Note: the PDK is modified. The flow below ran on ASAP7 with modified .lib files, in which the cells' delays, pin capacitances and power were randomly rescaled. The results are therefore not those of the original ASAP7. The other PDK files (.lef, .gds, wire RC) are unchanged.

<file path="config.mk">
export PLATFORM = asap7
export DESIGN_NAME = pipe_scroller
export DESIGN_NICKNAME = d
export VERILOG_FILES = /design/src/rtl/flappy_pkg.sv /design/src/rtl/scroll_divider.sv /design/src/rtl/pipe_scroller.sv
export SDC_FILE = /design/constraint.sdc
export NUM_CORES = 1
export LEC_CHECK = 0
export BUFFER_PORTS_ARGS = -buffer_cell BUFx3_ASAP7_75t_R
export CORE_MARGIN = 2
export CORE_UTILIZATION = 50
export CORNER = TC
export CTS_CLUSTER_SIZE = 20
export DETAILED_ROUTE_END_ITERATION = 12
export PLACE_DENSITY = 0.69
export SLEW_MARGIN = 20
export SYNTH_ARGS = -nofsm -noshare
export SYNTH_HDL_FRONTEND = slang
export SYNTH_SLANG_ARGS = --single-unit
export TC_NLDM_LIB_FILES = /design/modified/asap7sc7p5t_AO_RVT_TT_nldm_211120.lib /design/modified/asap7sc7p5t_INVBUF_RVT_TT_nldm_220122.lib /design/modified/asap7sc7p5t_OA_RVT_TT_nldm_211120.lib /design/modified/asap7sc7p5t_SIMPLE_RVT_TT_nldm_211120.lib /design/modified/asap7sc7p5t_SEQ_RVT_TT_nldm_220123.lib
</file>
<file path="constraint.sdc">
# times in ps, capacitances in fF
create_clock -name clk -period 310 [get_ports clk]
set_clock_uncertainty 20 [all_clocks]
set_input_delay 31 -clock clk [delete_from_list [all_inputs] [get_ports clk]]
set_output_delay 31 -clock clk [all_outputs]
set_load 0.5 [all_outputs]
</file>
<file path="src/rtl/flappy_pkg.sv">
// Shared types and constants for the flappy playfield blocks.
// The playfield is COLS columns of ROWS bits each; column 0 is the leftmost.
package flappy_pkg;

  localparam int ROWS = 16;
  localparam int COLS = 16;

  typedef logic [ROWS-1:0] column_t;

  localparam column_t EMPTY_COL = 16'h0000;

  typedef enum logic [2:0] {
    WAIT,
    REQ,
    LOAD,
    SHIFT,
    HALT
  } scroller_state_t;

  // Score counter that sticks at its maximum instead of wrapping.
  function automatic logic [7:0] satInc8(input logic [7:0] value);
    return (value == 8'hFF) ? value : value + 8'd1;
  endfunction

endpackage

</file>
<file path="src/rtl/scroll_divider.sv">
// Scroll-rate divider: counts enabled cycles and pulses tick on the last one.
// tick is combinational so the FSM can leave WAIT on the same edge the count wraps.
module scroll_divider #(
  parameter int SCROLL_DIV = 12500000
) (
  input  logic clk,
  input  logic reset,
  input  logic enable,
  input  logic clr,
  output logic tick
);

  localparam int CW = (SCROLL_DIV > 2) ? $clog2(SCROLL_DIV) : 1;
  localparam logic [CW-1:0] LAST = CW'(SCROLL_DIV - 1);

  logic [CW-1:0] r_count;

  assign tick = enable && (r_count == LAST);

  always_ff @(posedge clk or negedge reset) begin
    if (!reset) begin
      r_count <= '0;
    end else if (clr || tick) begin
      r_count <= '0;
    end else if (enable) begin
      r_count <= r_count + CW'(1);
    end
  end

endmodule

</file>
<file path="src/rtl/pipe_scroller.sv">
// Scrolling 16x16 playfield: requests pipe columns, shifts them left,
// serves rows to the LED driver and tracks collision and score.
module pipe_scroller
  import flappy_pkg::*;
#(
  parameter int SCROLL_DIV   = 12500000,
  parameter int PIPE_SPACING = 4,
  parameter int BIRD_COL     = 3
) (
  input  logic        clk,
  input  logic        reset,
  input  logic        enable,
  output logic        activateMake,
  input  logic [15:0] newPipe,
  input  logic [3:0]  rowSel,
  output logic [15:0] rowData,
  input  logic [3:0]  birdRow,
  output logic        collision,
  output logic [7:0]  score
);

  localparam int SPACE_W = (PIPE_SPACING > 2) ? $clog2(PIPE_SPACING) : 1;
  localparam logic [SPACE_W-1:0] SPACE_LAST = SPACE_W'(PIPE_SPACING - 1);

  scroller_state_t     r_state;
  scroller_state_t     w_nextState;
  column_t             r_col [COLS];
  logic [SPACE_W-1:0]  r_spaceCnt;
  logic                r_collision;
  logic [7:0]          r_score;

  logic                w_inWait;
  logic                w_tick;
  logic                w_hit;
  logic                w_doShift;
  logic                w_birdColBusy;
  column_t             w_insert;
  column_t             w_birdCol;

  assign w_inWait      = (r_state == WAIT);
  assign w_birdCol     = r_col[BIRD_COL];
  assign w_birdColBusy = (w_birdCol != EMPTY_COL);
  // HALT never re-evaluates the hit; everything is frozen there anyway.
  assign w_hit         = (r_state != HALT) && w_birdCol[birdRow];
  assign w_doShift     = ((r_state == LOAD) || (r_state == SHIFT)) && !w_hit;
  assign w_insert      = (r_state == LOAD) ? column_t'(newPipe) : EMPTY_COL;

  scroll_divider #(
    .SCROLL_DIV(SCROLL_DIV)
  ) u_divider (
    .clk    (clk),
    .reset  (reset),
    .enable (enable && w_inWait),
    .clr    (!w_inWait),
    .tick   (w_tick)
  );

  always_ff @(posedge clk or negedge reset) begin
    if (!reset) begin
      r_state <= WAIT;
    end else begin
      r_state <= w_nextState;
    end
  end

  always_comb begin
    w_nextState = r_state;
    unique case (r_state)
      WAIT:  if (w_tick) w_nextState = (r_spaceCnt == '0) ? REQ : SHIFT;
      REQ:   w_nextState = LOAD;
      LOAD:  w_nextState = WAIT;
      SHIFT: w_nextState = WAIT;
      HALT:  w_nextState = HALT;
      default: w_nextState = WAIT;
    endcase
    if (w_hit) begin
      w_nextState = HALT;
    end
  end

  // Driven straight from the state so a reset pulse drops it immediately.
  assign activateMake = (r_state == REQ);

  always_ff @(posedge clk or negedge reset) begin
    if (!reset) begin
      for (int i = 0; i < COLS; i++) begin
        r_col[i] <= EMPTY_COL;
      end
    end else if (w_doShift) begin
      for (int i = 0; i < COLS - 1; i++) begin
        r_col[i] <= r_col[i+1];
      end
      r_col[COLS-1] <= w_insert;
    end
  end

  always_ff @(posedge clk or negedge reset) begin
    if (!reset) begin
      r_spaceCnt <= '0;
    end else if (w_doShift) begin
      r_spaceCnt <= (r_spaceCnt == SPACE_LAST) ? '0 : r_spaceCnt + SPACE_W'(1);
    end
  end

  always_ff @(posedge clk or negedge reset) begin
    if (!reset) begin
      r_collision <= 1'b0;
      r_score     <= 8'h00;
    end else begin
      if (w_hit) begin
        r_collision <= 1'b1;
      end
      // A pipe scrolling out of the bird column counts as passed.
      if (w_doShift && w_birdColBusy) begin
        r_score <= satInc8(r_score);
      end
    end
  end

  assign collision = r_collision;
  assign score     = r_score;

  always_comb begin
    rowData = '0;
    for (int c = 0; c < COLS; c++) begin
      rowData[c] = r_col[c][rowSel];
    end
  end

endmodule

</file>
<file path="asap7_excerpts/config.mk">
# From asap7/config.mk (excerpt)
# A value set with ?= is a default, which the design's own settings replace.
export DONT_USE_CELLS          = *x1p*_ASAP7* *xp*_ASAP7*
export DONT_USE_CELLS          += SDF* ICG*
export MIN_ROUTING_LAYER       ?= M2
export MIN_CLK_ROUTING_LAYER   ?= M4
export MAX_ROUTING_LAYER       ?= M7
</file>
<file path="asap7_excerpts/tech.lef">
# From asap7/lef/asap7_tech_1x_201209.lef (excerpt)
LAYER M2
  TYPE ROUTING ;
  DIRECTION HORIZONTAL ;
  WIDTH 0.018 ;
  PITCH 0.045 0.036 ;
END M2
LAYER M3
  TYPE ROUTING ;
  DIRECTION VERTICAL ;
  PITCH 0.036 ;
  WIDTH 0.018 ;
END M3
LAYER M4
  TYPE ROUTING ;
  DIRECTION HORIZONTAL ;
  PITCH 0.048 ;
  WIDTH 0.024 ;
END M4
LAYER M5
  TYPE ROUTING ;
  DIRECTION VERTICAL ;
  PITCH 0.048 ;
  WIDTH 0.024 ;
END M5
LAYER M6
  TYPE ROUTING ;
  DIRECTION HORIZONTAL ;
  PITCH 0.064 ;
  WIDTH 0.032 ;
END M6
LAYER M7
  TYPE ROUTING ;
  DIRECTION VERTICAL ;
  PITCH 0.064 ;
  WIDTH 0.032 ;
  TYPE ROUTING ;
  DIRECTION VERTICAL ;
END M7
# From asap7/lef/asap7sc7p5t_28_R_1x_220121a.lef (excerpt)
SITE asap7sc7p5t
  CLASS CORE ;
  SIZE 0.054 BY 0.270 ;
END asap7sc7p5t
</file>
<file path="asap7_excerpts/setRC.tcl">
# From asap7/setRC.tcl (excerpt)
# Resistance in kohm and capacitance in fF, per um of wire. Final timing uses extracted values instead.
set_layer_rc -layer M2 -resistance 4.62311E-02 -capacitance 1.84542E-01
set_layer_rc -layer M3 -resistance 3.63251E-02 -capacitance 1.53955E-01
set_layer_rc -layer M4 -resistance 2.03083E-02 -capacitance 1.89434E-01
set_layer_rc -layer M5 -resistance 1.93005E-02 -capacitance 1.71593E-01
set_layer_rc -layer M6 -resistance 1.18619E-02 -capacitance 1.76146E-01
set_layer_rc -layer M7 -resistance 1.25311E-02 -capacitance 1.47030E-01
set_wire_rc -signal -resistance 3.23151E-02 -capacitance 1.73323E-01
set_wire_rc -clock -resistance 5.13971E-02 -capacitance 1.44549E-01
</file>
<file path="asap7_excerpts/modified/cells.lib">
/* modified .lib: these are not the original PDK's values */
/* Excerpt of the modified library that the flow read. Cells: for some kinds of gate, the type with
   the most total area after synthesis of run 1. Some cells of the worst setup path after synthesis
   of run 1 are included. Delay tables are given for some arcs of that path, cut to the rows and
   columns near its slews and loads. Of an arc's conditions, only those that set its delay on the
   path are kept. The other tables are samples, cut to their first index points. Units and nominal
   conditions, the same in each file, are given once. Everything else is left out. */
/* /design/modified/asap7sc7p5t_AO_RVT_TT_nldm_211120.lib (modified) */
library (asap7sc7p5t_AO_RVT_TT_nldm_211120) {
  delay_model : table_lookup;
  capacitive_load_unit (1,ff);
  leakage_power_unit : "1pW";
  time_unit : "1ps";
  voltage_unit : "1V";
  nom_voltage : 0.7;
  lu_table_template (delay_template_7x7_x1) {
    variable_1 : input_net_transition;
    variable_2 : total_output_net_capacitance;
  }
  cell (AO21x1_ASAP7_75t_R) {
    area : 0.08748;
    pin (Y) {
      direction : output;
      function : "(A1 * A2) + (B)";
      timing () {
        related_pin : "B";
        timing_sense : positive_unate;
        timing_type : combinational;
        when : "(!A1 * A2)";
        cell_fall (delay_template_7x7_x1) {
          index_1 ("5, 10, 20");
          index_2 ("0.72, 1.44");
          values ( \
            "13.1103, 15.0326", \
            "13.8968, 15.8192", \
            "15.509, 17.4186" \
          );
        }
      }
    }
    pin (A1) {
      direction : input;
      capacitance : 0.517103;
      rise_capacitance : 0.517103;
      fall_capacitance : 0.509155;
    }
    pin (A2) {
      direction : input;
      capacitance : 0.530119;
      rise_capacitance : 0.530119;
      fall_capacitance : 0.529737;
    }
    pin (B) {
      direction : input;
      capacitance : 0.530785;
      rise_capacitance : 0.524994;
      fall_capacitance : 0.530785;
    }
  }
  cell (AOI21x1_ASAP7_75t_R) {
    area : 0.11664;
    leakage_power () {
      value : 90.1409;
    }
    pin (Y) {
      direction : output;
      function : "(!A1 * !B) + (!A2 * !B)";
    }
    pin (A1) {
      direction : input;
      capacitance : 1.03464;
      rise_capacitance : 1.02191;
      fall_capacitance : 1.03464;
    }
    pin (A2) {
      direction : input;
      capacitance : 0.895859;
      rise_capacitance : 0.895859;
      fall_capacitance : 0.895092;
    }
    pin (B) {
      direction : input;
      capacitance : 1.05496;
      rise_capacitance : 1.05496;
      fall_capacitance : 1.05313;
    }
  }
}
/* /design/modified/asap7sc7p5t_INVBUF_RVT_TT_nldm_220122.lib (modified) */
library (asap7sc7p5t_INVBUF_RVT_TT_nldm_211120) {
  lu_table_template (delay_template_7x7_x1) {
    variable_1 : input_net_transition;
    variable_2 : total_output_net_capacitance;
  }
  cell (BUFx2_ASAP7_75t_R) {
    area : 0.0729;
    leakage_power () {
      value : 70.9415;
    }
    pin (Y) {
      direction : output;
      function : "A";
    }
    pin (A) {
      direction : input;
      capacitance : 0.486194;
      rise_capacitance : 0.486194;
      fall_capacitance : 0.486149;
    }
  }
  cell (BUFx3_ASAP7_75t_R) {
    area : 0.08748;
    pin (Y) {
      direction : output;
      function : "A";
      timing () {
        related_pin : "A";
        timing_sense : positive_unate;
        timing_type : combinational;
        cell_fall (delay_template_7x7_x1) {
          index_1 ("5, 10");
          index_2 ("2.88, 5.76, 11.52");
          values ( \
            "13.7727, 16.5165, 21.371", \
            "15.0135, 17.7562, 22.6272" \
          );
        }
      }
    }
    pin (A) {
      direction : input;
      capacitance : 0.572927;
      rise_capacitance : 0.572927;
      fall_capacitance : 0.572905;
    }
  }
  cell (INVx1_ASAP7_75t_R) {
    area : 0.04374;
    leakage_power () {
      value : 34.788;
    }
    pin (Y) {
      direction : output;
      function : "!A";
      timing () {
        related_pin : "A";
        timing_sense : negative_unate;
        timing_type : combinational;
        cell_rise (delay_template_7x7_x1) {
          index_1 ("5, 10, 20");
          index_2 ("0.72, 1.44");
          values ( \
            "6.90715, 9.84125", \
            "8.69936, 11.6159", \
            "11.5932, 15.2686" \
          );
        }
      }
    }
    pin (A) {
      direction : input;
      capacitance : 0.483544;
      rise_capacitance : 0.483544;
      fall_capacitance : 0.483325;
    }
  }
}
/* /design/modified/asap7sc7p5t_OA_RVT_TT_nldm_211120.lib (modified) */
library (asap7sc7p5t_OA_RVT_TT_nldm_211120) {
  lu_table_template (delay_template_7x7_x1) {
    variable_1 : input_net_transition;
    variable_2 : total_output_net_capacitance;
  }
  power_lut_template (power_template_7x7_x1) {
    variable_1 : input_transition_time;
    variable_2 : total_output_net_capacitance;
  }
  cell (OA21x2_ASAP7_75t_R) {
    area : 0.10206;
    leakage_power () {
      value : 72.907;
    }
    pin (Y) {
      direction : output;
      function : "(A1 * B) + (A2 * B)";
      timing () {
        related_pin : "A1";
        timing_sense : positive_unate;
        timing_type : combinational;
        cell_rise (delay_template_7x7_x1) {
          index_1 ("5, 10, 20");
          index_2 ("1.44, 2.88");
          values ( \
            "23.5591, 27.6782", \
            "25.2578, 29.3741", \
            "28.9551, 33.009" \
          );
        }
      }
      internal_power () {
        related_pin : "B";
        when : "(!A1 * A2)";
        rise_power (power_template_7x7_x1) {
          index_1 ("5, 10");
          index_2 ("1.44, 2.88");
          values ( \
            "0.145887, 0.152937", \
            "0.142777, 0.149614" \
          );
        }
      }
    }
    pin (A1) {
      direction : input;
      capacitance : 0.554684;
      rise_capacitance : 0.547145;
      fall_capacitance : 0.554684;
    }
    pin (A2) {
      direction : input;
      capacitance : 0.584891;
      rise_capacitance : 0.583924;
      fall_capacitance : 0.584891;
    }
    pin (B) {
      direction : input;
      capacitance : 0.572654;
      rise_capacitance : 0.572654;
      fall_capacitance : 0.565111;
    }
  }
}
/* /design/modified/asap7sc7p5t_SIMPLE_RVT_TT_nldm_211120.lib (modified) */
library (asap7sc7p5t_SIMPLE_RVT_TT_nldm_211120) {
  lu_table_template (delay_template_7x7_x1) {
    variable_1 : input_net_transition;
    variable_2 : total_output_net_capacitance;
  }
  power_lut_template (power_template_7x7_x1) {
    variable_1 : input_transition_time;
    variable_2 : total_output_net_capacitance;
  }
  cell (AND2x2_ASAP7_75t_R) {
    area : 0.08748;
    leakage_power () {
      value : 67.4037;
    }
    pin (Y) {
      direction : output;
      function : "(A * B)";
      timing () {
        related_pin : "B";
        timing_sense : positive_unate;
        timing_type : combinational;
        cell_rise (delay_template_7x7_x1) {
          index_1 ("5, 10");
          index_2 ("1.44, 2.88");
          values ( \
            "11.8263, 14.0298", \
            "12.8356, 15.0349" \
          );
        }
      }
    }
    pin (A) {
      direction : input;
      capacitance : 0.396327;
      rise_capacitance : 0.396327;
      fall_capacitance : 0.385484;
    }
    pin (B) {
      direction : input;
      capacitance : 0.431584;
      rise_capacitance : 0.43134;
      fall_capacitance : 0.431584;
    }
  }
  cell (NAND2x1_ASAP7_75t_R) {
    area : 0.08748;
    leakage_power () {
      value : 45.6178;
    }
    pin (Y) {
      direction : output;
      function : "(!A) + (!B)";
      timing () {
        related_pin : "A";
        timing_sense : negative_unate;
        timing_type : combinational;
        cell_rise (delay_template_7x7_x1) {
          index_1 ("5, 10");
          index_2 ("0.72, 1.44, 2.88");
          values ( \
            "9.23562, 11.8738, 17.0193", \
            "10.7623, 13.4871, 18.6154" \
          );
        }
      }
      internal_power () {
        related_pin : "B";
        rise_power (power_template_7x7_x1) {
          index_1 ("5, 10, 20");
          index_2 ("0.72, 1.44");
          values ( \
            "0.149299, 0.155238", \
            "0.143426, 0.148079", \
            "0.137615, 0.141156" \
          );
        }
      }
    }
    pin (A) {
      direction : input;
      capacitance : 0.960478;
      rise_capacitance : 0.960478;
      fall_capacitance : 0.925352;
    }
    pin (B) {
      direction : input;
      capacitance : 0.960621;
      rise_capacitance : 0.959178;
      fall_capacitance : 0.960621;
    }
  }
  cell (NOR2x1_ASAP7_75t_R) {
    area : 0.08748;
    leakage_power () {
      value : 72.2153;
    }
    pin (Y) {
      direction : output;
      function : "(!A * !B)";
      timing () {
        related_pin : "A";
        timing_sense : negative_unate;
        timing_type : combinational;
        cell_rise (delay_template_7x7_x1) {
          index_1 ("5, 10, 20");
          index_2 ("0.72, 1.44, 2.88");
          values ( \
            "9.02126, 11.7484, 17.1208", \
            "10.4828, 13.2314, 18.6318", \
            "12.8032, 15.8618, 21.2911" \
          );
        }
      }
    }
    pin (A) {
      direction : input;
      capacitance : 0.791074;
      rise_capacitance : 0.761357;
      fall_capacitance : 0.791074;
    }
    pin (B) {
      direction : input;
      capacitance : 0.803572;
      rise_capacitance : 0.803572;
      fall_capacitance : 0.801621;
    }
  }
  cell (OR3x1_ASAP7_75t_R) {
    area : 0.08748;
    leakage_power () {
      value : 85.9443;
    }
    pin (Y) {
      direction : output;
      function : "(A) + (B) + (C)";
      timing () {
        related_pin : "A";
        timing_sense : positive_unate;
        timing_type : combinational;
        cell_fall (delay_template_7x7_x1) {
          index_1 ("20, 40");
          index_2 ("0.72, 1.44");
          values ( \
            "30.5456, 34.2402", \
            "36.1819, 39.9601" \
          );
        }
      }
    }
    pin (A) {
      direction : input;
      capacitance : 0.63883;
      rise_capacitance : 0.63883;
      fall_capacitance : 0.636565;
    }
    pin (B) {
      direction : input;
      capacitance : 0.597307;
      rise_capacitance : 0.585082;
      fall_capacitance : 0.597307;
    }
    pin (C) {
      direction : input;
      capacitance : 0.597616;
      rise_capacitance : 0.584251;
      fall_capacitance : 0.597616;
    }
  }
  cell (OR4x2_ASAP7_75t_R) {
    area : 0.11664;
    pin (Y) {
      direction : output;
      function : "(A) + (B) + (C) + (D)";
      timing () {
        related_pin : "B";
        timing_sense : positive_unate;
        timing_type : combinational;
        cell_fall (delay_template_7x7_x1) {
          index_1 ("5, 10, 20");
          index_2 ("1.44, 2.88, 5.76");
          values ( \
            "44.4018, 49.2581, 56.8884", \
            "45.5031, 50.3535, 57.9627", \
            "47.7118, 52.5623, 60.1926" \
          );
        }
      }
    }
    pin (A) {
      direction : input;
      capacitance : 0.641792;
      rise_capacitance : 0.641792;
      fall_capacitance : 0.640696;
    }
    pin (B) {
      direction : input;
      capacitance : 0.595703;
      rise_capacitance : 0.583047;
      fall_capacitance : 0.595703;
    }
    pin (C) {
      direction : input;
      capacitance : 0.59219;
      rise_capacitance : 0.579901;
      fall_capacitance : 0.59219;
    }
    pin (D) {
      direction : input;
      capacitance : 0.610997;
      rise_capacitance : 0.59771;
      fall_capacitance : 0.610997;
    }
  }
  cell (TIEHIx1_ASAP7_75t_R) {
    area : 0.04374;
    leakage_power () {
      value : 0.771613;
    }
    pin (H) {
      direction : output;
      function : "1";
    }
  }
  cell (XOR2x2_ASAP7_75t_R) {
    area : 0.16038;
    leakage_power () {
      value : 184.257;
    }
    pin (Y) {
      direction : output;
      function : "(A * !B) + (!A * B)";
      timing () {
        related_pin : "B";
        timing_sense : negative_unate;
        timing_type : combinational;
        when : "A";
        cell_rise (delay_template_7x7_x1) {
          index_1 ("20, 40");
          index_2 ("1.44, 2.88");
          values ( \
            "32.8333, 36.1307", \
            "37.9457, 41.3003" \
          );
        }
      }
    }
    pin (A) {
      direction : input;
      capacitance : 0.718253;
      rise_capacitance : 0.654535;
      fall_capacitance : 0.718253;
    }
    pin (B) {
      direction : input;
      capacitance : 0.758184;
      rise_capacitance : 0.758184;
      fall_capacitance : 0.752183;
    }
  }
}
/* /design/modified/asap7sc7p5t_SEQ_RVT_TT_nldm_220123.lib (modified) */
library (asap7sc7p5t_SEQ_RVT_TT_nldm_220123) {
  lu_table_template (delay_template_7x7) {
    variable_1 : input_net_transition;
    variable_2 : total_output_net_capacitance;
  }
  power_lut_template (passive_power_template_7x1) {
    variable_1 : input_transition_time;
  }
  cell (DFFASRHQNx1_ASAP7_75t_R) {
    area : 0.37908;
    leakage_power () {
      value : 230.844;
    }
    pin (QN) {
      direction : output;
      function : "IQN";
      timing () {
        related_pin : "CLK";
        timing_sense : non_unate;
        timing_type : rising_edge;
        cell_fall (delay_template_7x7) {
          index_1 ("5, 10");
          index_2 ("2.88, 5.76");
          values ( \
            "40.3297, 48.3872", \
            "41.3672, 49.4247" \
          );
        }
      }
    }
    pin (CLK) {
      direction : input;
      capacitance : 0.393464;
      rise_capacitance : 0.393464;
      fall_capacitance : 0.391932;
      internal_power () {
        when : "(!D * !RESETN * !SETN * !QN)";
        rise_power (passive_power_template_7x1) {
          index_1 ("5, 10, 20");
          values ( \
            "0.178899, 0.176952, 0.173683" \
          );
        }
      }
    }
    pin (D) {
      direction : input;
      capacitance : 0.477427;
      rise_capacitance : 0.477427;
      fall_capacitance : 0.474942;
    }
    pin (RESETN) {
      direction : input;
      capacitance : 0.628821;
      rise_capacitance : 0.628821;
      fall_capacitance : 0.626725;
    }
    pin (SETN) {
      direction : input;
      capacitance : 0.917532;
      rise_capacitance : 0.915654;
      fall_capacitance : 0.917532;
    }
    ff (IQN,IQNN) {
      clear : "!SETN";
      clocked_on : "CLK";
      next_state : "!D";
      preset : "!RESETN";
    }
  }
}
</file>
The following results are with the modified .lib, not the original.
* Yosys cells after proc, flatten, opt, wreduce, memory -nomap -nowiden
Index checks and enable logic that the tools add are counted.
Storage, ports and cells: flip-flop bits (word level) 294, input bits 27, word-level logic and storage cells 92
Operators by class: add/subtract/negate cells 3, $lt $le $gt $ge 2, equality and inequality tests 9, multiplexer cells 42, bitwise operators 1, reductions and logical operators 14
Operators with widths (number):
- 1-bit binary-select mux with 4-bit select | 17
- 24-bit 2-to-1 mux | 2
- 24-bit by 1-bit adder with 24-bit output (second input constant) | 1
- 24-bit equality test (second input constant) | 1
- 1-bit 2-to-1 mux | 17
- 16-bit 2-to-1 mux | 1
- 16-bit nonzero test | 1
- 4-bit by 5-bit < comparator with 1-bit output (second input constant) | 2
- 3-bit case mux with 3 select lines | 1
- 8-bit by 1-bit adder with 8-bit output (second input constant) | 1
- 8-bit equality test (second input constant) | 1
- 3-bit by 2-bit equality test with 1-bit output (second input constant) | 2
- 3-bit 2-to-1 mux | 2
- 1-bit logical AND | 5
- 2-bit 2-to-1 mux | 2
- 3-bit by 1-bit equality test with 1-bit output (second input constant) | 1
- 3-bit equality test (second input constant) | 1
- 3-bit logical NOT | 1
- 3-bit by 1-bit != test with 1-bit output (second input constant) | 1
- 3-bit != test (second input constant) | 1
- 2-bit by 1-bit adder with 2-bit output (second input constant) | 1
- 2-bit equality test (second input constant) | 1
- 1-bit logical NOT | 2
- 2-bit logical NOT | 1
- other kinds (4) | 5

* Logic depth before layout (Yosys ltp)
Gate-level depths: netlist of run 1.
depth in word-level cells 7, depth in mapped cells 11, mapped depth without buffers 6

* Hierarchy
Synthesis of run 1 repeated with hierarchy kept, for this count alone.
Second synthesis, totals: cells, all modules 1647, area total of the unflattened synthesis 233.776 µm²
By module, submodules not included:
- pipe_scroller | times used 1, cells each 1482, area each 210.754 µm², seq. area each 102.352 µm²
- scroll_divider | times used 1, cells each 165, area each 23.022 µm², seq. area each 9.098 µm²

* Least setup slack after synthesis of run 1
OpenSTA, ideal clock, no wires.
path type flip-flop to flip-flop, start reg u_divider.r_count[0], end reg u_divider.r_count[22], library setup time 10.9 ps, arrival 248.4 ps, slack 30.7 ps, cell stages (with the launch flop) 8, clock period less this slack 279.3 ps, cell sequence DFFASRHQNx1 -> OR3x1 -> AO21x1 -> BUFx3 -> OR4x2 -> OR3x1 -> XOR2x2 -> AND2x2
On the way: cells in the longest elaborated chain, start to end 4, elaborated cells between the ends (all ways) 7, those cells by class add/sub (1); eq/ne (1); mux (2); reduce/logical (3)
Ends and longest elaborated chain:
- start: declaration | line scroll_divider.sv:16 | logic [CW-1:0] r_count;
- start signal: assignment | line scroll_divider.sv:26 | r_count <= r_count + CW'(1);
- parallel branches: the longest is 4 deep, another holds 24-bit by 1-bit adder with 24-bit output
Several ways; the timed one is not identified. The select of a mux whose other input is x is not followed. A chain may end at the register's enable or synchronous reset.

* Worst setup path in the final report of run 1
start reg r_col, in the netlist w_birdCol[6], end reg r_col[10] (netlist name)
On the way: cells in the longest elaborated chain, start to end 5
Ends and longest elaborated chain:
- start: declaration | line pipe_scroller.sv:27 | column_t r_col [COLS];
- start signal: indexed assignment | line pipe_scroller.sv:91 | r_col[i] <= r_col[i+1];
- start signal: indexed assignment | line pipe_scroller.sv:93 | r_col[COLS-1] <= w_insert;
- 1-bit binary-select mux with 4-bit select | line pipe_scroller.sv:44 | assign w_hit = (r_state != HALT) && w_birdCol[birdRow];
- 1-bit 2-to-1 mux (not written as such) | line pipe_scroller.sv:44
- 1-bit logical AND | line pipe_scroller.sv:44
- 1-bit logical NOT | line pipe_scroller.sv:45 | assign w_doShift = ((r_state == LOAD) || (r_state == SHIFT)) && !w_hit;
- 1-bit logical AND | line pipe_scroller.sv:45
Every way passes these cells. The select of a mux whose other input is x is not followed.

* Use of the excerpt's cells after synthesis of run 1
Instances and area:
- DFFASRHQNx1 | number 294, area 111.450 µm²
- NAND2x1 | number 258, area 22.570 µm²
- OA21x2 | number 150, area 15.309 µm²
- AOI21x1 | number 109, area 12.714 µm²
- AND2x2 | number 114, area 9.973 µm²
- AO21x1 | number 93, area 8.136 µm²
- INVx1 | number 161, area 7.042 µm²
- BUFx2 | number 72, area 5.249 µm²
- OR3x1 | number 46, area 4.024 µm²
- NOR2x1 | number 29, area 2.537 µm²
- XOR2x2 | number 6, area 0.962 µm²
- BUFx3 | number 9, area 0.787 µm²
- OR4x2 | number 1, area 0.117 µm²
- TIEHIx1 | number 1, area 0.044 µm²
- types not in the excerpt (14) | number 250, area 28.475 µm²
- total | number 1593, area 229.387 µm²

* Cell delays on the worst setup path before layout of run 1
OpenSTA, ideal clock, no wires.
Start of the path: path type flip-flop to flip-flop, clock arrival at the launching flip-flop 0.0 ps
Arc by arc:
- DFFASRHQNx1 | timing arc CLK to QN, edge in and out rise to fall, input transition 0.0 ps, load 3.09 fF, arc delay 39.9 ps, output arrival 39.9 ps
- OR3x1 | timing arc A to Y, edge in and out fall to fall, input transition 23.7 ps, load 1.12 fF, arc delay 33.7 ps, output arrival 73.5 ps
- AO21x1 | timing arc B to Y, edge in and out fall to fall, input transition 15.3 ps, load 0.57 fF, arc delay 14.4 ps, output arrival 87.9 ps
- BUFx3 | timing arc A to Y, edge in and out fall to fall, input transition 5.7 ps, load 6.76 fF, arc delay 17.5 ps, output arrival 105.4 ps
- OR4x2 | timing arc B to Y, edge in and out fall to fall, input transition 14.3 ps, load 4.83 fF, arc delay 56.5 ps, output arrival 161.9 ps
- OR3x1 | timing arc B to Y, edge in and out fall to fall, input transition 30.3 ps, load 2.75 fF, arc delay 43.5 ps, output arrival 205.4 ps
- XOR2x2 | timing arc B to Y, edge in and out fall to rise, input transition 26.2 ps, load 0.43 fF, arc delay 32.1 ps, output arrival 237.5 ps
- AND2x2 | timing arc B to Y, edge in and out rise to rise, input transition 7.5 ps, load 0.48 fF, arc delay 10.9 ps, output arrival 248.4 ps
End of the path: arrival 248.4 ps, data required time 279.1 ps, slack 30.7 ps

The following results are with the modified .lib, not the original.
==> run summary, run 1 <==
first-pass GRT wire length - 7.35 mm
Die Y - 25.4 um
WS Path Type - reg2reg
Rel. slew slack - 32.2%
Most used DFF post-synth - DFFASRHQNx1
area of the multi-input gates - 100 um^2
final worst path period share - 98.3%
crit path time final - 305 ps
Detailed Route Iter0 Violations - 518
Hold EP - u_divider.r_count[1]$_DFFE_PN0P_
Gate Count Post-Synth - 1593
die area - 646 um^2
total grt overflow - 0
CP startpoint kind - flop
IO Count - 53
WHS Path Cells - 6
worst vdd ir - 4.66 mV
combinational share of power - 19.0%
Setup TNS Final - 0 ps
Finished Layout Cells - 2138
Pins Over Slew Limit - 0
Routed wire per std cell - 2.17 um
Die Wd - 25.4 um
DR vias/cell - 7.29
flops & latches, synth - 294
switching power total - 566 uW
top cells by count, synth - DFFASRHQNx1 (294), NAND2x1 (258), INVx1 (161)
total area of sequential cells - 111 um^2
initial core utilization - 51.1%
pwr/cell area - 6170 nW/um^2
R2R Path Start - w_birdCol[6]$_DFFE_PN0P_
Worst-path clk slew - 16 ps
H-tree levels - 1
area grow syn2layout - 13.4%
reg2reg setup slack - 5 ps
hold crit path type - in2reg
first drt pass iteration count - 4
cell taking the most area after synthesis - DFFASRHQNx1
worst r2r dst - r_col[10]$_DFFE_PN0P_
status - complete, no violations
dpl hpwl - 3.18 mm
residual DRC count - 0
GRT Total Usage - 8.51%
Worst-Skew Late Latency - 62 ps
Yosys cell types - 28
most common cell in the netlist - DFFASRHQNx1
layout cell share with drive strength beyond 1 - 31.2%
gpl congestion - 0.566
WP data arrival - 332 ps
RSZ-0062 raised after global routing - false
Leakage Power - 124 nW
drt total wl - 4.64 mm
filler instances - 2399
total number of yosys warnings - 1
maxcap violations - 0
clk root buf - BUFx8
IO Port Bufs - 52
r2r worst-path depth - 9
Synth top area share - 48.6%
DP Cell Count - 2056
CTS max path bufs - 3
Sequential Power Share - 43.5%
FFs w/ async S/R, synth - 100%
largest net degree at the start of global routing - 63
number of global-route vias before repair - 14136
Worst Path Max Fanout - 32
Worst EP required - 337 ps
Mapped Area - 229 um^2
internal power - 1.04 mW
ant diodes - 0
Area contributors post-synth - DFFASRHQNx1 (49%), NAND2x1 (9.8%), OA21x2 (6.7%), OA211x2 (6.2%), AOI21x1 (5.5%)
Placed Area - 249 um^2
post-route cell area - 260 um^2
Core Region - 449 um^2
FP Rows - 78
clock power share - 37.5%
register area share after synthesis - 48.6%
Setup-failing EPs final - 0
Final Hold Viols - 0
Worst Tran Pin Value - 217 ps
Hold WS - 5.33 ps
worst hold start - enable
Via Count - 15580
Fmax - 3280 MHz
Routed Antenna Nets - 0
switch share - 35.3%
Setup crit end kind - flop
total CTS buffers - 19
syn_area_per_cell - 0.144 um^2
Post-layout nets - 2002
clk sink count - 294
CTS tree - built
-- state kept, by name (all words and copies together) (netlist names) --
| register | flops |
|---|---|
| r_state | 3 |
| r_col | 240 |
| w_birdCol | 16 |
| u_divider.r_count | 24 |
| score | 8 |
| r_spaceCnt | 2 |
| collision | 1 |
-- placed cells by master, fill, tap and decap left out, types with 10 or more instances in the layout --
cell,Yosys,layout
BUFx16f,0,16
OR2x2,10,10
OR3x1,46,46
AO21x1,93,92
NOR2x1,29,29
NAND2x1,258,258
BUFx2,72,53
DFFASRHQNx1,294,294
INVx1,161,164
AOI21x1,109,109
BUFx3,9,95
AND2x2,114,114
AND3x1,45,45
TIEHIx1,1,294
OA21x2,150,150
OA211x2,122,122
BUFx6f,16,33
-- power groups by stage --
stage,Clock (mW),Combinational [mW],Sequential [mW]
global placement,0,0.294,0.709
CTS,0.611,0.304,0.700
global route,0.640,0.324,0.703
detailed placement,0,0.297,0.708
floorplan,0,0.229,0.701
finish,0.603,0.304,0.699
-- critical path, stage by stage (launching register included) --
cell and delay, ps:
DFFASRHQNx1 39, INVx1 17, OA211x2 37, OA33x2 55, AOI21x1 15, BUFx6f 17
BUFx3 30, AND3x1 20, BUFx2 13, AO21x1 8
-- area by class of cell --
type / instances / share of cell area, %
clock inverter: 6 / 0.235
clock buffer: 22 / 2.38
sequential: 294 / 42.8
multi-input combinational: 1023 / 38.6
inverter: 161 / 2.71
timing repair buffer: 182 / 6.57
tie: 294 / 4.94
tap: 156 / 1.75
-- repair_timing --
item,4_1_cts,5_1_grt
hold buffers,53,0
setup endpoints to repair,0,6
endpoints found under the hold margin,81,0
setup buffers,0,1
gates resized for setup,0,1
-- metrics by stage --
step	total power, mW	utilization, %	setup WS, ps
finish	1.61	57.9	5.27
global route	1.67	57.9	0.187
CTS	1.61	57.9	4.18
detailed placement	1.01	55.5	8.42
global placement	1.00	55.5	9.84
floorplan	0.930	-	30.7
-- per-layer routing --
layer	track usage (%)	routed length (um)	part of all wire [%]
M2	21.4	1830	40
M3	17.6	2340	50
M4	1.36	390	8.4
M5	1.05	80	1.7
M6	0	0	0
M7	0	0	0
-- cells by family (layout without fill, tap and decap cells) --
family / after synthesis / in the layout / synth area share (%)
AND/OR/NAND/NOR: 523 / 523 / 20.1
AO/OA/AOI/OAI: 485 / 485 / 22.6
flip-flops: 294 / 294 / 48.6
buffers and inverters: 275 / 371 / 7.65
XOR/XNOR: 15 / 15 / 1.07
other: 1 / 294 / 0.0191
-- worst max-delay path by stage --
stage,start,to,slack (ps),cells past startpoint
CTS,r_col[59]$_DFFE_PN0P_,rowData[12],4,6
global placement,rowSel[1],rowData[4],10,8
detailed placement,rowSel[1],rowData[4],8,8
global route,r_col[59]$_DFFE_PN0P_,rowData[12],0.2,6
floorplan,u_divider.r_count[0]$_DFFE_PN0P_,u_divider.r_count[22]$_DFFE_PN0P_,31,7
finish,w_birdCol[6]$_DFFE_PN0P_,r_col[10]$_DFFE_PN0P_,5,9
Power figures use the tool's default switching activity.
==> run 2, diff against run 1 <==
==> constraint.sdc (replaced) <==
# times in ps, capacitances in fF
create_clock -name clk -period 330 [get_ports clk]
set_clock_uncertainty 20 [all_clocks]
set_input_delay 33 -clock clk [delete_from_list [all_inputs] [get_ports clk]]
set_output_delay 33 -clock clk [all_outputs]
set_load 0.5 [all_outputs]
The following results are with the modified .lib, not the original.
==> run 2 against run 1 <==
Via count increased by 0.22%; die area did not move; critical path depth is the same; first-iteration DRC count shrank 5.8%; power shrank 6.1%; utilization down 0.26 points; sequential cell count unchanged; non-clock buffer count decreased by 11; sequential power decreased by 6.0%; critical endpoint is now r_col[12]$_DFFE_PN0P_; largest cell class unchanged.
==> run summary, run 2 (synthesized netlist as in run 1, its figures left out) <==
status - complete, no violations
combinational share of power - 18.7% (-0.3 points)
Worst Tran Pin Value - 205 ps (-11.6 ps)
Die Wd - 25.4 um (unchanged)
hold crit path type - in2reg
most flop-heavy register - r_col
switching power total - 537 uW (-5.3%)
number of global-route vias before repair - 13772 (-2.6%)
DR vias/cell - 7.35 (+0.89%)
Final Hold Viols - 0 (unchanged)
drt total wl - 4.65 mm (+0.22%)
total CTS buffers - 19 (unchanged)
Setup crit end kind - flop
FP Rows - 78 (unchanged)
clock power share - 37.8% (+0.3 points)
Via Count - 15615 (+0.22%)
Setup TNS Final - 0 ps (unchanged)
Worst EP required - 358 ps (+21 ps)
Setup-failing EPs final - 0 (unchanged)
area grow syn2layout - 12.9%
Worst Path Max Fanout - 27 (-16%)
die area - 646 um^2 (unchanged)
Sequential Power Share - 43.5% (about the same)
largest net degree at the start of global routing - 70 (+11%)
Routed wire per std cell - 2.19 um (+0.88%)
Post-CTS Setup Bufs - 0 (unchanged)
crit-path cells - NAND2x1 > OA211x2 > OA33x2 > AOI21x1 > BUFx6f > BUFx3 > AND3x1 > BUFx2 > AO21x1
RSZ-0062 raised after global routing - false
filler instances - 2343 (-2.3%)
residual DRC count - 0 (unchanged)
WP data arrival - 341 ps (+9 ps)
Core Region - 449 um^2 (unchanged)
first-pass GRT wire length - 7.29 mm (-0.79%)
Fmax - 3200 MHz (-2.4%)
crit path time final - 312 ps (+7.52 ps)
Detailed Route Iter0 Violations - 488 (-5.8%)
Power, Total - 1.51 mW (-6.1%)
Pins Over Slew Limit - 0 (unchanged)
Leakage Power - 123 nW (-0.95%)
layout cell share with drive strength beyond 1 - 30.8% (-0.39 points)
clk sink count - 294 (unchanged)
GRT Total Usage - 8.44% (-0.075 points)
most frequent cells in the layout - DFFASRHQNx1 (294), TIEHIx1 (294), NAND2x1 (258)
initial core utilization - 51.1% (unchanged)
final worst path period share - 94.6% (-3.7 points)
H-tree levels - 1 (unchanged)
Die Y - 25.4 um (unchanged)
internal power - 972 uW (-6.5%)
maxcap violations - 0 (unchanged)
IO Count - 53 (unchanged)
Worst-path clk slew - 15 ps (about the same)
Slowest-stage cell, CP - OA33x2
ant diodes - 0 (unchanged)
Post-layout nets - 1991 (-0.55%)
clk root buf - BUFx8
IO Port Bufs - 52 (unchanged)
Rel. slew slack - 35.8% (+3.6 points)
gpl congestion - 0.551 (-2.5%)
CTS max path bufs - 3 (unchanged)
# resized after CTS - 0 (unchanged)
Worst-Skew Late Latency - 64 ps (about the same)
pwr/cell area - 5830 nW/um^2 (-5.6%)
Max stage delay on crit path - 54 ps (about the same)
WS Path Type - reg2reg
Routed Antenna Nets - 0 (unchanged)
first drt pass iteration count - 4 (unchanged)
worst vdd ir - 3.81 mV (-18%)
switch share - 35.6% (+0.30 points)
dpl hpwl - 3.09 mm (-3.0%)
total grt overflow - 0 (unchanged)
CTS tree - built
max reg flops - 240 (unchanged)
CP startpoint kind - flop
[run 2: metal layers]
layer | up-vias | track usage (%) | routed length, um
M4 | 58 | 1.58 | 415
M5 | 0 | 0.991 | 74
M1 | 5701 | - | -
M6 | 0 | 0 | 0
M2 | 9042 | 21.0 | 1790
M7 | - | 0 | 0
M3 | 814 | 17.5 | 2370
[run 2: timing repair]
action,4_1_cts,5_1_grt
endpoints found under the setup margin,0,0
hold buffers,54,0
endpoints found under the hold margin,100,0
[run 2: worst max-delay path, delay by kind of cell, from the launching register on]
kind                   cells  cell delay, ps
AO/OA/AOI/OAI              4             122
buffers and inverters      3              67
flip-flops                 1              48
AND/OR/NAND/NOR            2              29
[run 2: power groups by stage]
stage / clock network, mW / logic [mW] / registers (mW)
4_1_cts: 0.580 / 0.282 / 0.658
3_3_place_gp: 0 / 0.273 / 0.666
3_5_place_dp: 0 / 0.275 / 0.666
5_1_grt: 0.607 / 0.300 / 0.660
2_1_floorplan: 0 / 0.215 / 0.659
6_report: 0.570 / 0.282 / 0.657
[run 2: metrics by stage]
step                std cells  setup slack, ps  instance area [um^2]  util, %  hold slack, ps
finish                   2124             17.8                   259     57.7            6.33
global placement         2045             27.4                   248     55.2            12.8
global route             2124             10.8                   259     57.7            4.00
detailed placement       2045             26.0                   248     55.2            13.7
CTS                      2124             19.0                   259     57.7            3.10
floorplan                1886             50.7                   242        -           0.302
[run 2: layout make-up]
class,count,area (um^2),area share [%]
flip-flops and latches,294,111,43.0
multi-input cells,1023,100,38.8
repair buffers,171,15.8,6.11
tie cells,294,12.9,4.97
inverters,161,7.04,2.72
clock buffers,21,6.01,2.32
well taps,156,4.55,1.76
clock inverters,4,0.889,0.343
[run 2: final timing paths]
path	startpoint	end	slack, ps	cells past startpoint
hold reg to reg	r_col[245]$_DFFE_PN0P_	r_col[245]$_DFFE_PN0P_	14	1
setup reg to reg	w_birdCol[3]$_DFFE_PN0P_	r_col[12]$_DFFE_PN0P_	18	9
min in group asynchronous	reset	u_divider.r_count[10]$_DFFE_PN0P_	19	5
hold / removal	newPipe[0]	r_col[0]$_DFFE_PN0P_	6	6
setup / recovery	w_birdCol[3]$_DFFE_PN0P_	r_col[12]$_DFFE_PN0P_	18	9
max in group asynchronous	reset	r_col[210]$_DFFE_PN0P_	189	5
==> run 3, diff against run 2 <==
--- a/config.mk
+++ b/config.mk
@@ -6,7 +6,6 @@
 export NUM_CORES = 1
 export LEC_CHECK = 0
 export BUFFER_PORTS_ARGS = -buffer_cell BUFx3_ASAP7_75t_R
-export CORE_MARGIN = 2
 export CORE_UTILIZATION = 50
 export CORNER = TC
 export CTS_CLUSTER_SIZE = 20
The following results are with the modified .lib, not the original.
==> run 3 against run 2 <==
Power increased by 2.0%; cell count is 0.24% higher; sequential share of layout area is essentially flat; design area about the same; critical path depth decreased by 2; critical path type unchanged; utilization fell by 0.84 points; highest routed layer unchanged; sequential power about the same; count of clock-buffer cells in the layout grew 5; first-iteration DRC count fell by 9.6%; global-route usage up 1.3 points; register-to-register slack improved by 2 ps; hold slack worse by 1.2 ps.
==> run summary, run 3 (synthesized netlist as in run 1, its figures left out) <==
status - complete, no violations
RSZ-0062 raised after global routing - false
Die Wd - 23.4 um (-7.9%)
Leakage Power - 123 nW (about the same)
Finished Layout Cells - 2129 (+0.24%)
IO Port Bufs - 52 (unchanged)
Detailed Route Iter0 Violations - 441 (-9.6%)
switching power total - 536 uW (about the same)
Fmax - 3220 MHz (+0.52%)
# resized after CTS - 0 (unchanged)
dpl hpwl - 3.04 mm (-1.6%)
most flop-heavy register - r_col
initial core utilization - 50.3% (-0.77 points)
R2R Path Start - w_birdCol[3]$_DFFE_PN0P_
Worst path most repeated cell - BUFx6f
WP data arrival - 338 ps (-3 ps)
Die Y - 23.4 um (-7.9%)
M3 WL post-DR - 2.29 mm (-3.5%)
internal power - 1.00 mW (+3.1%)
switch share - 34.8% (-0.72 points)
Hold WS - 5.18 ps (-1.15 ps)
clk sink count - 294 (unchanged)
Pins Over Slew Limit - 0 (unchanged)
crit path time final - 311 ps (-1.62 ps)
Post-layout nets - 1989 (-0.10%)
Setup crit end kind - flop
Worst EP required - 357 ps (about the same)
pwr/cell area - 5940 nW/um^2 (+1.9%)
total CTS buffers - 19 (unchanged)
CTS tree - built
first drt pass iteration count - 4 (unchanged)
die area - 548 um^2 (-15%)
final worst path period share - 94.1% (-0.49 points)
total grt overflow - 0 (unchanged)
Via Count - 15398 (-1.4%)
WS Path Type - reg2reg
clk root buf - BUFx8
Worst-Skew Late Latency - 63 ps (about the same)
H-tree levels - 1 (unchanged)
IO Count - 53 (unchanged)
first-pass GRT wire length - 7.20 mm (-1.2%)
largest net degree at the start of global routing - 110 (+57%)
DR vias/cell - 7.23 (-1.6%)
Core Region - 456 um^2 (+1.5%)
Post-CTS Setup Bufs - 0 (unchanged)
maxcap violations - 0 (unchanged)
FP Rows - 79 (+1.3%)
Setup-failing EPs final - 0 (unchanged)
Max stage delay on crit path - 56 ps (about the same)
Setup TNS Final - 0 ps (unchanged)
filler instances - 2379 (+1.5%)
CTS max path bufs - 3 (unchanged)
Routed wire per std cell - 2.12 um (-3.2%)
combinational share of power - 18.2% (-0.5 points)
DP Cell Count - 2046 (+0.049%)
Worst Path Max Fanout - 54 (+100%)
residual DRC count - 0 (unchanged)
CP startpoint kind - flop
Final Hold Viols - 0 (unchanged)
GRT Total Usage - 9.76% (+1.3 points)
worst vdd ir - 3.99 mV (+4.9%)
Worst Setup SP - w_birdCol[3]$_DFFE_PN0P_
hold crit path type - in2async
most frequent cells in the layout - DFFASRHQNx1 (294), TIEHIx1 (294), NAND2x1 (258)
Worst Tran Pin Value - 247 ps (+41.8 ps)
Routed Antenna Nets - 0 (unchanged)
clock power share - 39.0% (+1.2 points)
number of global-route vias before repair - 13984 (+1.5%)
Slowest-stage cell, CP - OA33x2
Rel. slew slack - 22.8% (-13 points)
Worst-path clk slew - 11 ps (-4 ps)
max layer used - M5
gpl congestion - 0.545 (-1.2%)
area grow syn2layout - 13.0% (about the same)
layout cell share with drive strength beyond 1 - 30.8% (+0.055 points)
drt total wl - 4.52 mm (-2.9%)
Sequential Power Share - 42.8% (-0.7 points)
ant diodes - 0 (unchanged)
crit-path cells - NAND2x1 > OA211x2 > OA33x2 > AOI21x1 > BUFx6f > BUFx6f > OA21x2
Power, Total - 1.54 mW (+2.0%)
max reg flops - 240 (unchanged)
WL M2 - 1.75 mm (-2.4%)
routed length on M4 - 415 um (unchanged)
[run 3: worst max-delay path: cells and delay by family, from the launching register on]
family	cells	cell delay, ps
buffers and inverters	2	38
AO/OA/AOI/OAI	4	151
flip-flops	1	46
AND/OR/NAND/NOR	1	11
[run 3: timing repair]
item	in CTS	in global routing
endpoints found under the setup margin	0	0
endpoints found under the hold margin	58	0
hold buffers	53	0
[run 3: path summary, 6_finish.rpt]
check	endpoint	slack, ps	cells after the start
worst max-delay path	r_col[34]$_DFFE_PN0P_	19	7
worst min-delay path	r_col[143]$_DFFE_PN0P_	5	5
worst max register to register	r_col[34]$_DFFE_PN0P_	19	7
worst min register to register	r_col[245]$_DFFE_PN0P_	13	1
max in group asynchronous	r_col[16]$_DFFE_PN0P_	200	5
min in group clk	r_col[14]$_DFFE_PN0P_	6	6
[run 3: power groups by stage]
stage	registers, mW	clock network [mW]	logic [mW]
detailed placement	0.667	0	0.273
finish	0.658	0.601	0.280
global route	0.662	0.641	0.298
CTS	0.659	0.609	0.279
global placement	0.667	0	0.270
floorplan	0.659	0	0.215
[run 3: layout make-up]
type                       count  area [um^2]  share of cell area (%)
sequential                   294          111                    43.0
multi-input combinational   1023          100                    38.7
timing repair buffer         169         15.3                    5.89
tie                          294         12.9                    4.96
inverter                     161         7.04                    2.72
clock buffer                  26         7.00                    2.70
tap                          158         4.61                    1.78
clock inverter                 4        0.539                   0.208
[run 3: per-stage QoR]
| step | worst slack [ps] | utilization, % | cell area, um^2 |
|---|---|---|---|
| 5_1_grt | 8.98 | 56.8 | 259 |
| 3_3_place_gp | 22.7 | 54.3 | 248 |
| 6_report | 19.4 | 56.8 | 259 |
| 4_1_cts | 21.5 | 56.8 | 259 |
| 2_1_floorplan | 50.7 | - | 242 |
| 3_5_place_dp | 23.2 | 54.3 | 248 |
[run 3: layer usage]
metal / GRT usage [%] / up-vias
M5: 1.30 / 0
M3: 20.1 / 811
M2: 24.8 / 8819
M6: 0 / 0
M1: - / 5701
M4: 1.50 / 67
M7: 0 / -
